$ cat src/rtl/gen_deser_stage.sv
// gen_deser_stage: serial-to-parallel deserializer with a one-entry
// output register released to the inverter array over valid/ready.
module gen_deser_stage #(
    parameter int WIDTH     = 8,
    parameter bit LSB_FIRST = 1'b1
) (
    input  logic             clk,
    input  logic             rst_n,
    input  logic             ser_in,
    input  logic             ser_valid,
    output logic [WIDTH-1:0] word_out,
    output logic             word_valid,
    input  logic             word_ready,
    output logic             busy,
    output logic             overrun
);

    localparam int CW = (WIDTH > 1) ? $clog2(WIDTH) : 1;
    localparam logic [CW-1:0] LAST = CW'(WIDTH - 1);

    logic [WIDTH-1:0] sh;
    logic [WIDTH-1:0] sh_nxt;
    logic [CW-1:0]    cnt;
    logic [CW-1:0]    cnt_nxt;
    logic             done;

    // Shift direction picks which end of the word the first bit lands in.
    generate
        if (LSB_FIRST) begin : g_lsb
            assign sh_nxt = {ser_in, sh[WIDTH-1:1]};
        end else begin : g_msb
            assign sh_nxt = {sh[WIDTH-2:0], ser_in};
        end
    endgenerate

    assign done = ser_valid && (cnt == LAST);

    // Next bit count; wraps to zero on the edge that completes a word.
    always_comb begin
        cnt_nxt = cnt;
        if (ser_valid) begin
            if (cnt == LAST) begin
                cnt_nxt = '0;
            end else begin
                cnt_nxt = cnt + 1'b1;
            end
        end
    end

    // One flop per shift-chain bit so the chain scales with WIDTH.
    for (genvar i = 0; i < WIDTH; i++) begin : g_sh
        always_ff @(posedge clk) begin
            if (!rst_n) begin
                sh[i] <= 1'b0;
            end else if (ser_valid) begin
                sh[i] <= sh_nxt[i];
            end
        end
    end

    // Counter, busy flag, output register and overrun pulse.
    always_ff @(posedge clk) begin
        if (!rst_n) begin
            cnt        <= '0;
            busy       <= 1'b0;
            word_out   <= '0;
            word_valid <= 1'b0;
            overrun    <= 1'b0;
        end else begin
            cnt     <= cnt_nxt;
            busy    <= (cnt_nxt != '0);
            overrun <= 1'b0;
            if (done) begin
                if (!word_valid || word_ready) begin
                    word_out   <= sh_nxt;
                    word_valid <= 1'b1;
                end else begin
                    overrun <= 1'b1;
                end
            end else if (word_valid && word_ready) begin
                word_valid <= 1'b0;
            end
        end
    end

endmodule

$ cat config.mk
export PLATFORM = ihp-sg13g2
export DESIGN_NAME = gen_deser_stage
export DESIGN_NICKNAME = d
export VERILOG_FILES = /design/src/rtl/gen_deser_stage.sv
export SDC_FILE = /design/constraint.sdc
export NUM_CORES = 1
export LEC_CHECK = 0
export BUFFER_PORTS_ARGS = -buffer_cell sg13g2_buf_2
export CORE_AREA = 30 30 93 96
export CTS_CLUSTER_DIAMETER = 60
export CTS_CLUSTER_SIZE = 4
export DETAILED_ROUTE_END_ITERATION = 12
export DIE_AREA = 0 0 123 126
export HOLD_SLACK_MARGIN = 0.06
export PLACE_DENSITY = 0.79
export SYNTH_ARGS = -nofsm -noshare
export SYNTH_HDL_FRONTEND = slang
export SYNTH_SLANG_ARGS = --single-unit
$ cat constraint.sdc
create_clock -name clk -period 2.3 [get_ports clk]
set_input_delay 0 -clock clk [delete_from_list [all_inputs] [get_ports clk]]
set_output_delay 0 -clock clk [all_outputs]
set_load 0.005 [all_outputs]
======== Word-level counts from Yosys, hierarchy flattened ========
Cells that the tools add are included.
storage, ports and cells
  register bits after elaboration ......... 21
  latch bits .............................. 0
  RAM bits ................................ 0
  memory bits (read-only) ................. 0
  bits of input ports ..................... 5
  output and inout port bits .............. 11
  word-level logic and storage cells ...... 30
  memories ................................ 0
cells by class
  add/subtract/negate cells ............... 1
  multiply operators ...................... 0
  divide/modulo/power cells ............... 0
  $lt $le $gt $ge ......................... 0
  equal/unequal tests ..................... 2
  shifts and indexed selects .............. 0
  mux-type cells .......................... 6
  bitwise logic cells ..................... 0
  reductions and logical operators ........ 9
operators by type and width
  cell                                                    count
  2-to-1 mux 3 bit                                        2
  AND reduction 2 bit                                     3
  2-to-1 mux 1 bit                                        4
  adder 3 x 1 -> 3 bit (second input constant)            1
  == test 3 bit (second input constant)                   1
  nonzero test 3 bit                                      1
  logical AND 1 bit                                       2
  inequality test 2 x 1 -> 1 bit (second input constant)  1
  nonzero test 2 bit                                      1
  zero test 1 bit                                         1
  logical OR 1 bit                                        1

======== Depth between registers and ports, before layout ========
Gate-level depths: netlist of the first run.
  depth in word-level cells ............... 4
  gate-level depth with buffers ........... 5
  depth with buffers taken out ............ 3

======== Worst setup path before layout of the first run ========
OpenSTA, ideal clock, no wires.
  path type ............................... reg2reg
  start ................................... register cnt[0]
  end ..................................... register word_out[0]
  data arrival time ....................... 0.755 ns
  required time ........................... 2.178 ns
  path slack .............................. 1.423 ns
  stages on the path, launching flop included .. 5
  buffers on the path ..................... 1
  cell sequence ........................... dfrbpq_1 > and4_2 > nor2b_2 > buf_8 > mux2_1
between the ends
  cells in the longest elaborated chain, start to end .. 3
RTL lines
  element                        line  text
  start: declaration             23    logic [CW-1:0] cnt;
  start signal: assignment       70    cnt <= cnt_nxt;
  == test 3 bit                  36    assign done = ser_valid && (cnt == LAST);
  logical AND 1 bit              36
  AND reduction 2 bit (no line)  --
  end signal: assignment         75    word_out <= sh_nxt;
  end: declaration               11    output logic [WIDTH-1:0] word_out,
Every way passes these cells.
A chain may end at the register's enable or synchronous reset.

======== Final worst setup path of the first run ========
  start ................................... register cnt[0]
  end ..................................... register word_out[5]
The elaborated chain is that of the path after synthesis.

==> impl_metrics.tcl, run 1 <==
set metrics [dict create \
    clock_latency_ns 0.20 \
    cp_num_buf_inv 0 \
    syn2layout_area_growth_pct 20.1 \
    ff_latch_area_um2 1030 \
    gp_congestion 0.482 \
    row_count 17 \
    ys_types 21 \
    intPower_uw 558 \
    path_clk_slew_ns 0.07 \
    swShare 0.149 \
    timing.fmax_mhz 955 \
    die_area_um2 15500 \
    hold_viol 0 \
    cts_setup_buffers 0 \
    endpoint_kind "flop" \
    final_nets 139 \
    leakagePower_uw 0.128 \
    placed_area_um2 1990 \
    max_cap_violations 0 \
    clockBufferDepth 2 \
    antenna_found_initial 0 \
    ys_ff_latch 21 \
    path_cells "and4_2 > nor2b_2 > mux2_1" \
    finalCriticalPeriod_ns 1.05 \
    setup-tns-final_ns 0 \
    finalClockSkew_ns 0.00854 \
    finalSetupViolCount 0 \
    die_w_um 123 \
    stdcell_count 135 \
    cts_tree "done" \
    wl_um 2610 \
    cts.sinks 21 \
    rsz0062_at_grt "false" \
    p_seq_frac 0.765 \
    ys_warn_count 1 \
    clkPwrFrac 0.193 \
    htreeDepth 2 \
    vias_per_cell 4.84 \
    wl_metal4_um 23 \
    metal3_wirelength_um 1060 \
    post-route-cell-area_um2 2100 \
    highest_layer "Metal4" \
    wirelength_metal2_um 1530 \
    yosysSeqAreaShare 0.587 \
    hold_path.class "in -> reg" \
    syn-mean-instance-area_um2 19.5 \
    cts_made_buffers 5 \
    start_kind "flop" \
    synth_area_um2 1750 \
    die_y_um 126 \
    grt_max_degree 9 \
    crit_type "reg -> reg" \
    core_um2 4010 \
    antenna_cells 0 \
    worstPathArrival_ns 1.13 \
    vias 653 \
    status "finished, final reports clean" \
    initial_core_util 0.437 \
    post-route-period-util 0.455 \
    taps 0 \
    critPathRequiredTime_ns 2.38 \
    ios 16 \
    vdd_drop_max_uv 1210 \
    drt_iter0_markers 21 \
    yosys_most_used_dff "dfrbpq_1" \
    drive_above_1_share 0.163 \
    root_buffer "buf_2" \
    wl_per_cell_um 19.3 \
    fillers 229 \
    postCtsResizedCells 0 \
    dp.cells 124 \
    final_util 0.525 \
    path_max_fanout 8 \
    multiInputGateArea_um2 630 \
    powerDensity_nw_per_um2 312 \
    drv_fanout 0 \
    drt-pass1-iter-count 3 \
    slew_headroom 0.910 \
    holdBufCountCts 3 \
    port_buffers 15 \
    worstMarginPinSlew_ns 0.225 \
    power_switching_uw 97.6 \
    crit_path_max_incr_delay_ns 0.25 \
    p_comb_frac 0.043 \
    mostFrequentLayoutCells "dfrbpq_1 (21), tiehi (21), buf_2 (20)" \
    drc_errors 0 \
    crit_slowest_cell "nor2b_2" \
    synthCells 90 \
    crit_family "simple AND/OR/NAND/NOR gates" \
    maxSlewViolCount 0 \
    grt_pass1_wl_um 3980 \
    grt_usage 0.0250 \
    grt_overflow 0 \
    grt_pass1_vias 675 \
    ant_nets 0 \
]
==> final cells by class <==
| type | count | share of cell area |
|---|---|---|
| sequential | 21 | 0.489 |
| clock buffer | 5 | 0.0216 |
| tie | 21 | 0.0724 |
| multi-input combinational | 60 | 0.299 |
| timing repair buffer | 23 | 0.105 |
| clock inverter | 3 | 0.00776 |
| inverter | 2 | 0.00517 |
==> metal layers <==
layer,track usage,vias to the layer above
Metal1,-,373
Metal2,0.0687,276
Metal3,0.0356,4
Metal4,0,0
Metal5,0,-
==> power groups by stage <==
stage	logic, µW	registers [µW]	clock network (µW)
floorplan	18.9	510	0
global placement	23.7	510	0
detailed placement	24.3	511	0
CTS	27.6	501	131
global route	31.0	500	146
finish	27.9	501	127
==> state kept, by name (all words and copies together), names as in the netlist <==
signal,count
sh,7
cnt,3
word_out,8
word_valid,1
overrun,1
busy,1
==> worst reg2reg max path, delay by kind of cell (launching register included) <==
kind | cells | stage delay [ns]
DFF | 1 | 0.24
and+or+nand+nor | 2 | 0.47
muxes | 1 | 0.21
==> Yosys cell counts, drive strengths merged, types with 2 or more instances <==
cell type	count	area share
a21oi	7	0.036
and2	16	0.083
buf	6	0.043
dfrbpq	21	0.59
inv	2	0.0062
mux2	8	0.083
nand2	8	0.033
nand2b	7	0.036
nor2	3	0.012
nor2b	2	0.012
xor2	2	0.017
==> cells by family (layout without fill, tap and decap cells) <==
logic type,Yosys count,count (layout),share of synthesized area
flip-flops,21,21,0.587
buffers and inverters,8,33,0.0497
multiplexers,8,8,0.0828
AO/OA/AOI/OAI,8,8,0.0414
XOR/XNOR,3,3,0.0248
AND/OR/NAND/NOR,41,41,0.210
other,1,21,0.00414
==> stage by stage <==
step	setup slack (ns)	hold WS (ns)	power (µW)
4_1_cts	1.24	0.0747	660
6_report	1.25	0.0789	656
3_3_place_gp	1.32	0.191	534
3_5_place_dp	1.28	0.193	535
2_1_floorplan	1.42	0.110	529
5_1_grt	1.21	0.0841	677
==> path summary, 6_finish.rpt <==
kind | from | end | depth (start not counted) | slack (ns)
hold reg to reg | sh[4] | sh[3] | 2 | 0.32
setup reg to reg | cnt[0] | word_out[5] | 3 | 1.25
setup / recovery | cnt[0] | word_out[5] | 3 | 1.25
hold / removal | rst_n | cnt[1] | 3 | 0.08
Power figures use the tool's default switching activity.
==> inputs of run 2 (changes only) <==
--- a/config.mk
+++ b/config.mk
@@ -12,7 +12,7 @@
 export DETAILED_ROUTE_END_ITERATION = 12
 export DIE_AREA = 0 0 123 126
 export HOLD_SLACK_MARGIN = 0.06
-export PLACE_DENSITY = 0.79
+export PLACE_DENSITY = 0.82
 export SYNTH_ARGS = -nofsm -noshare
 export SYNTH_HDL_FRONTEND = slang
 export SYNTH_SLANG_ARGS = --single-unit
==> constraint.sdc (replaced) <==
create_clock -name clk -period 0.9 [get_ports clk]
set_input_delay 0 -clock clk [delete_from_list [all_inputs] [get_ports clk]]
set_output_delay 0 -clock clk [all_outputs]
set_load 0.005 [all_outputs]
==> impl_metrics.tcl, run 2 (synthesis results as in run 1) <==
set metrics [dict create \
    status "finished, final reports clean" \
    clockBufferDepth 2 \
    drc_errors 0 \
    hold_path.class "in -> reg" \
    final_nets 146 \
    dp.cells 130 \
    die_y_um 126 \
    grt.metal2_usage 0.0735 \
    worstPathArrival_ns 0.96 \
    root_buffer "buf_2" \
    worst_r2r_startpoint "cnt[1]" \
    powerDensity_nw_per_um2 775 \
    post-route-period-util 0.974 \
    startpoint "cnt[1]" \
    slew_headroom 0.945 \
    largest_reg_flops 8 \
    top_usage_layer "Metal2" \
    cts.sinks 21 \
    path_max_fanout 8 \
    grtUsagemetal3 0.0356 \
    maxSlewViolCount 0 \
    path_clk_slew_ns 0.06 \
    antenna_found_initial 0 \
    finalSetupViolCount 0 \
    syn2layout_area_growth_pct 23.4 \
    port_buffers 15 \
    die_area_um2 15500 \
    vdd_drop_max_uv 3470 \
    grt_pass1_wl_um 4380 \
    row_count 17 \
    die_w_um 123 \
    max_cap_violations 0 \
    finalCriticalPeriod_ns 0.877 \
    vias 675 \
    r2r_cells 4 \
    endpoint_kind "flop" \
    stdcell_count 142 \
    postCtsResizedCells 0 \
    rsz0062_at_grt "true" \
    cts_tree "done" \
    largest-register "word_out" \
    critPathRequiredTime_ns 0.98 \
    totalPowerFinal_uw 1680 \
    core_um2 4010 \
    dp_worst_setup_slack_ns -0.0270 \
    drv_fanout 0 \
    taps 0 \
    worstMarginPinSlew_ns 0.139 \
    ios 16 \
    hold_viol 0 \
    htreeDepth 2 \
    fillers 229 \
    wl_per_cell_um 19.1 \
    grt_pass1_vias 735 \
    timing.fmax_mhz 1140 \
    start_kind "flop" \
    final_util 0.539 \
    hold_start "rst_n" \
    initial_core_util 0.437 \
    leakagePower_uw 0.124 \
    grt_overflow 0 \
    clock_latency_ns 0.20 \
    ant_nets 0 \
    hpwlAfterDp_um 2190 \
    vias_per_cell 4.75 \
    cts_made_buffers 5 \
    whs_path_depth 3 \
    drt-pass1-iter-count 3 \
    finalClockSkew_ns 0.00632 \
    antenna_cells 0 \
    grt_max_degree 9 \
    wl_um 2710 \
    mostFrequentLayoutCells "dfrbpq_1 (21), tiehi (21), buf_2 (20)" \
    reg_top3 "word_out x8, sh x7, cnt x3" \
    layout_setup_ws_ns 0.0232 \
    drt_iter0_markers 22 \
    grt_util_metal4 0 \
    gp_congestion 0.478 \
    setup-tns-final_ns 0 \
    crit_type "reg -> reg" \
    grt_usage 0.0260 \
    drive_above_1_share 0.162 \
]
run 2: changes by cell type in the layout (fill, tap and decap cells not counted), sizes merged:
cell,change
buf,+8
dlygate4sd3,-1
run 2: timing repair:
action,CTS,global route
pin swaps,0,1
setup buffers,1,1
hold endpoints to repair,3,0
setup endpoints to repair,8,6
hold buffers,2,0
run 2: layout make-up:
class	instances	area [µm²]	area share
timing repair buffer	30	279	0.129
inverter	2	10.9	0.00503
tie	21	152	0.0705
sequential	21	1030	0.476
clock buffer	5	45.4	0.0210
clock inverter	3	16.3	0.00755
multi-input combinational	60	630	0.291
run 2: final timing paths:
path	endpoint	slack [ns]
setup / recovery	word_out[1]	0.02
hold / removal	sh[7]	0.08
setup reg to reg	word_out[1]	0.02
hold reg to reg	sh[1]	0.31
run 2: layer usage:
metal	share of wire	routed length, µm
Metal4	0.0066	18
Metal2	0.63	1710
Metal3	0.36	987
Metal5	0	0
run 2: critical path, stage by stage (launching register included):
cell and delay (ns):
dfrbpq_1 0.20, and4_2 0.19, nor2b_2 0.12, buf_8 0.10
mux2_1 0.16
run 2: per-stage QoR:
stage,area [µm²],hold slack (ns)
after floorplan,1900,0.110
after global placement,2040,0.191
after detailed placement,2040,0.195
after CTS,2160,0.0796
after global routing,2160,0.0832
final,2160,0.0788
run 2: report_power, final:
group          total [µW]  internal [µW]  switching, µW
Sequential           1280           1270           4.86
Combinational        80.2           35.5           44.7
Clock                 318            121            197
==> inputs of run 3 (changes only) <==
--- a/config.mk
+++ b/config.mk
@@ -5,6 +5,7 @@
 export SDC_FILE = /design/constraint.sdc
 export NUM_CORES = 1
 export LEC_CHECK = 0
+export ABC_CLOCK_PERIOD_IN_PS = 900
 export BUFFER_PORTS_ARGS = -buffer_cell sg13g2_buf_2
 export CORE_AREA = 30 30 93 96
 export CTS_CLUSTER_DIAMETER = 60
@@ -13,6 +14,7 @@
 export DIE_AREA = 0 0 123 126
 export HOLD_SLACK_MARGIN = 0.06
 export PLACE_DENSITY = 0.82
+export RECOVER_POWER = 100
 export SYNTH_ARGS = -nofsm -noshare
 export SYNTH_HDL_FRONTEND = slang
 export SYNTH_SLANG_ARGS = --single-unit
==> impl_metrics.tcl, run 3 (synthesis results as in run 1) <==
set metrics [dict create \
    status "finished, final reports clean" \
    max_cap_violations 0 \
    die_area_um2 15500 \
    leakagePower_uw 0.124 \
    final_common_cell "buf_1" \
    wl_um 2720 \
    dp.cells 130 \
    postCtsResizedCells 0 \
    row_count 17 \
    rsz0062_at_grt "true" \
    taps 0 \
    placed_area_um2 2040 \
    setup-tns-final_ns 0 \
    finalSetupViolCount 0 \
    start_kind "flop" \
    finalCriticalPeriod_ns 0.883 \
    wl_per_cell_um 19.1 \
    ios 16 \
    reg2reg_setup_slack_ns 0.02 \
    path_clk_slew_ns 0.07 \
    timing.fmax_mhz 1130 \
    cts_tree "done" \
    cts_made_buffers 5 \
    grt_max_degree 9 \
    path_max_fanout 8 \
    cts.sinks 21 \
    drt-pass1-iter-count 2 \
    worstMarginPinSlew_ns 0.136 \
    finalClockSkew_ns 0.00748 \
    clkPwrFrac 0.190 \
    hold_path.class "in -> reg" \
    vias 689 \
    p_comb_frac 0.047 \
    slew_headroom 0.946 \
    root_buffer "buf_2" \
    final_nets 146 \
    p_seq_frac 0.763 \
    antenna_found_initial 0 \
    maxSlewViolCount 0 \
    gp_congestion 0.478 \
    endpoint_kind "flop" \
    die_y_um 126 \
    hpwlAfterDp_um 2190 \
    vdd_drop_max_uv 3480 \
    drive_above_1_share 0.0845 \
    mostFrequentLayoutCells "buf_1 (23), dfrbpq_1 (21), tiehi (21)" \
    drt_iter0_markers 23 \
    post-route-cell-area_um2 2140 \
    drv_fanout 0 \
    drc_errors 0 \
    fillers 232 \
    syn2layout_area_growth_pct 22.3 \
    antenna_cells 0 \
    swShare 0.147 \
    reg_top3 "word_out x8, sh x7, cnt x3" \
    initial_core_util 0.437 \
    htreeDepth 2 \
    grt_overflow 0 \
    vias_per_cell 4.85 \
    largest-register "word_out" \
    intPower_uw 1430 \
    powerDensity_nw_per_um2 782 \
    largest_reg_flops 8 \
    stdcell_count 142 \
    critPathRequiredTime_ns 0.98 \
    port_buffers 15 \
    final_util 0.534 \
    clockBufferDepth 2 \
    grt_pass1_wl_um 4380 \
    power_switching_uw 247 \
    ant_nets 0 \
    grt_usage 0.0260 \
    die_w_um 123 \
    core_um2 4010 \
    grt_pass1_vias 735 \
    clock_latency_ns 0.20 \
    post-route-period-util 0.981 \
    worstPathArrival_ns 0.97 \
    crit_type "reg -> reg" \
    hold_viol 0 \
]
run 3: cell types whose count changed in the layout (fill, tap and decap cells not counted):
cell,change
buf_2,-11
buf_1,+11
run 3: final timing paths:
check              start     endpoint  cells past startpoint
setup reg to reg  cnt[1]  word_out[1]                      4
setup / recovery  cnt[1]  word_out[1]                      4
hold / removal     rst_n        sh[7]                      3
hold reg to reg    sh[2]        sh[1]                      2
run 3: metrics by stage:
stage / hold WS, ns / setup slack (ns) / total power [µW]
4_1_cts: 0.0796 / 0.0311 / 1680
2_1_floorplan: 0.110 / 0.0231 / 1350
5_1_grt: 0.0832 / -0.0141 / 1730
6_report: 0.0754 / 0.0171 / 1680
3_3_place_gp: 0.191 / -0.00154 / 1370
3_5_place_dp: 0.195 / -0.0270 / 1370
run 3: timing repair:
action,in CTS,in global routing
setup endpoints to repair,8,6
hold endpoints to repair,3,0
pin swaps,0,1
hold buffers,2,0
setup buffers,1,1
run 3: power by group through the flow:
| stage | combinational, µW | sequential [µW] | clock [µW] |
|---|---|---|---|
| final | 79.3 | 1280 | 318 |
| after global placement | 69.2 | 1300 | 0 |
| after floorplan | 48.4 | 1300 | 0 |
| after global routing | 87.8 | 1270 | 366 |
| after CTS | 77.1 | 1280 | 323 |
| after detailed placement | 71.4 | 1300 | 0 |
run 3: routing by layer:
layer | up-vias | wire, µm | global-route usage
Metal5 | - | 0 | 0
Metal4 | 0 | 14 | 0
Metal3 | 2 | 1030 | 0.0356
Metal2 | 297 | 1670 | 0.0735
Metal1 | 390 | - | -
run 3: final cells by class:
| class | instances | area, µm² | area share |
|---|---|---|---|
| repair buffers | 30 | 259 | 0.121 |
| inverters | 2 | 10.9 | 0.00508 |
| clock buffers | 5 | 45.4 | 0.0212 |
| multi-input cells | 60 | 630 | 0.294 |
| tie cells | 21 | 152 | 0.0711 |
| clock inverters | 3 | 16.3 | 0.00762 |
| flip-flops and latches | 21 | 1030 | 0.480 |
run 3: worst max-delay path, stage by stage, from the launching register on:
cell and delay, ns:
dfrbpq_1 0.20, and4_2 0.19, nor2b_2 0.12, buf_8 0.10, mux2_1 0.16
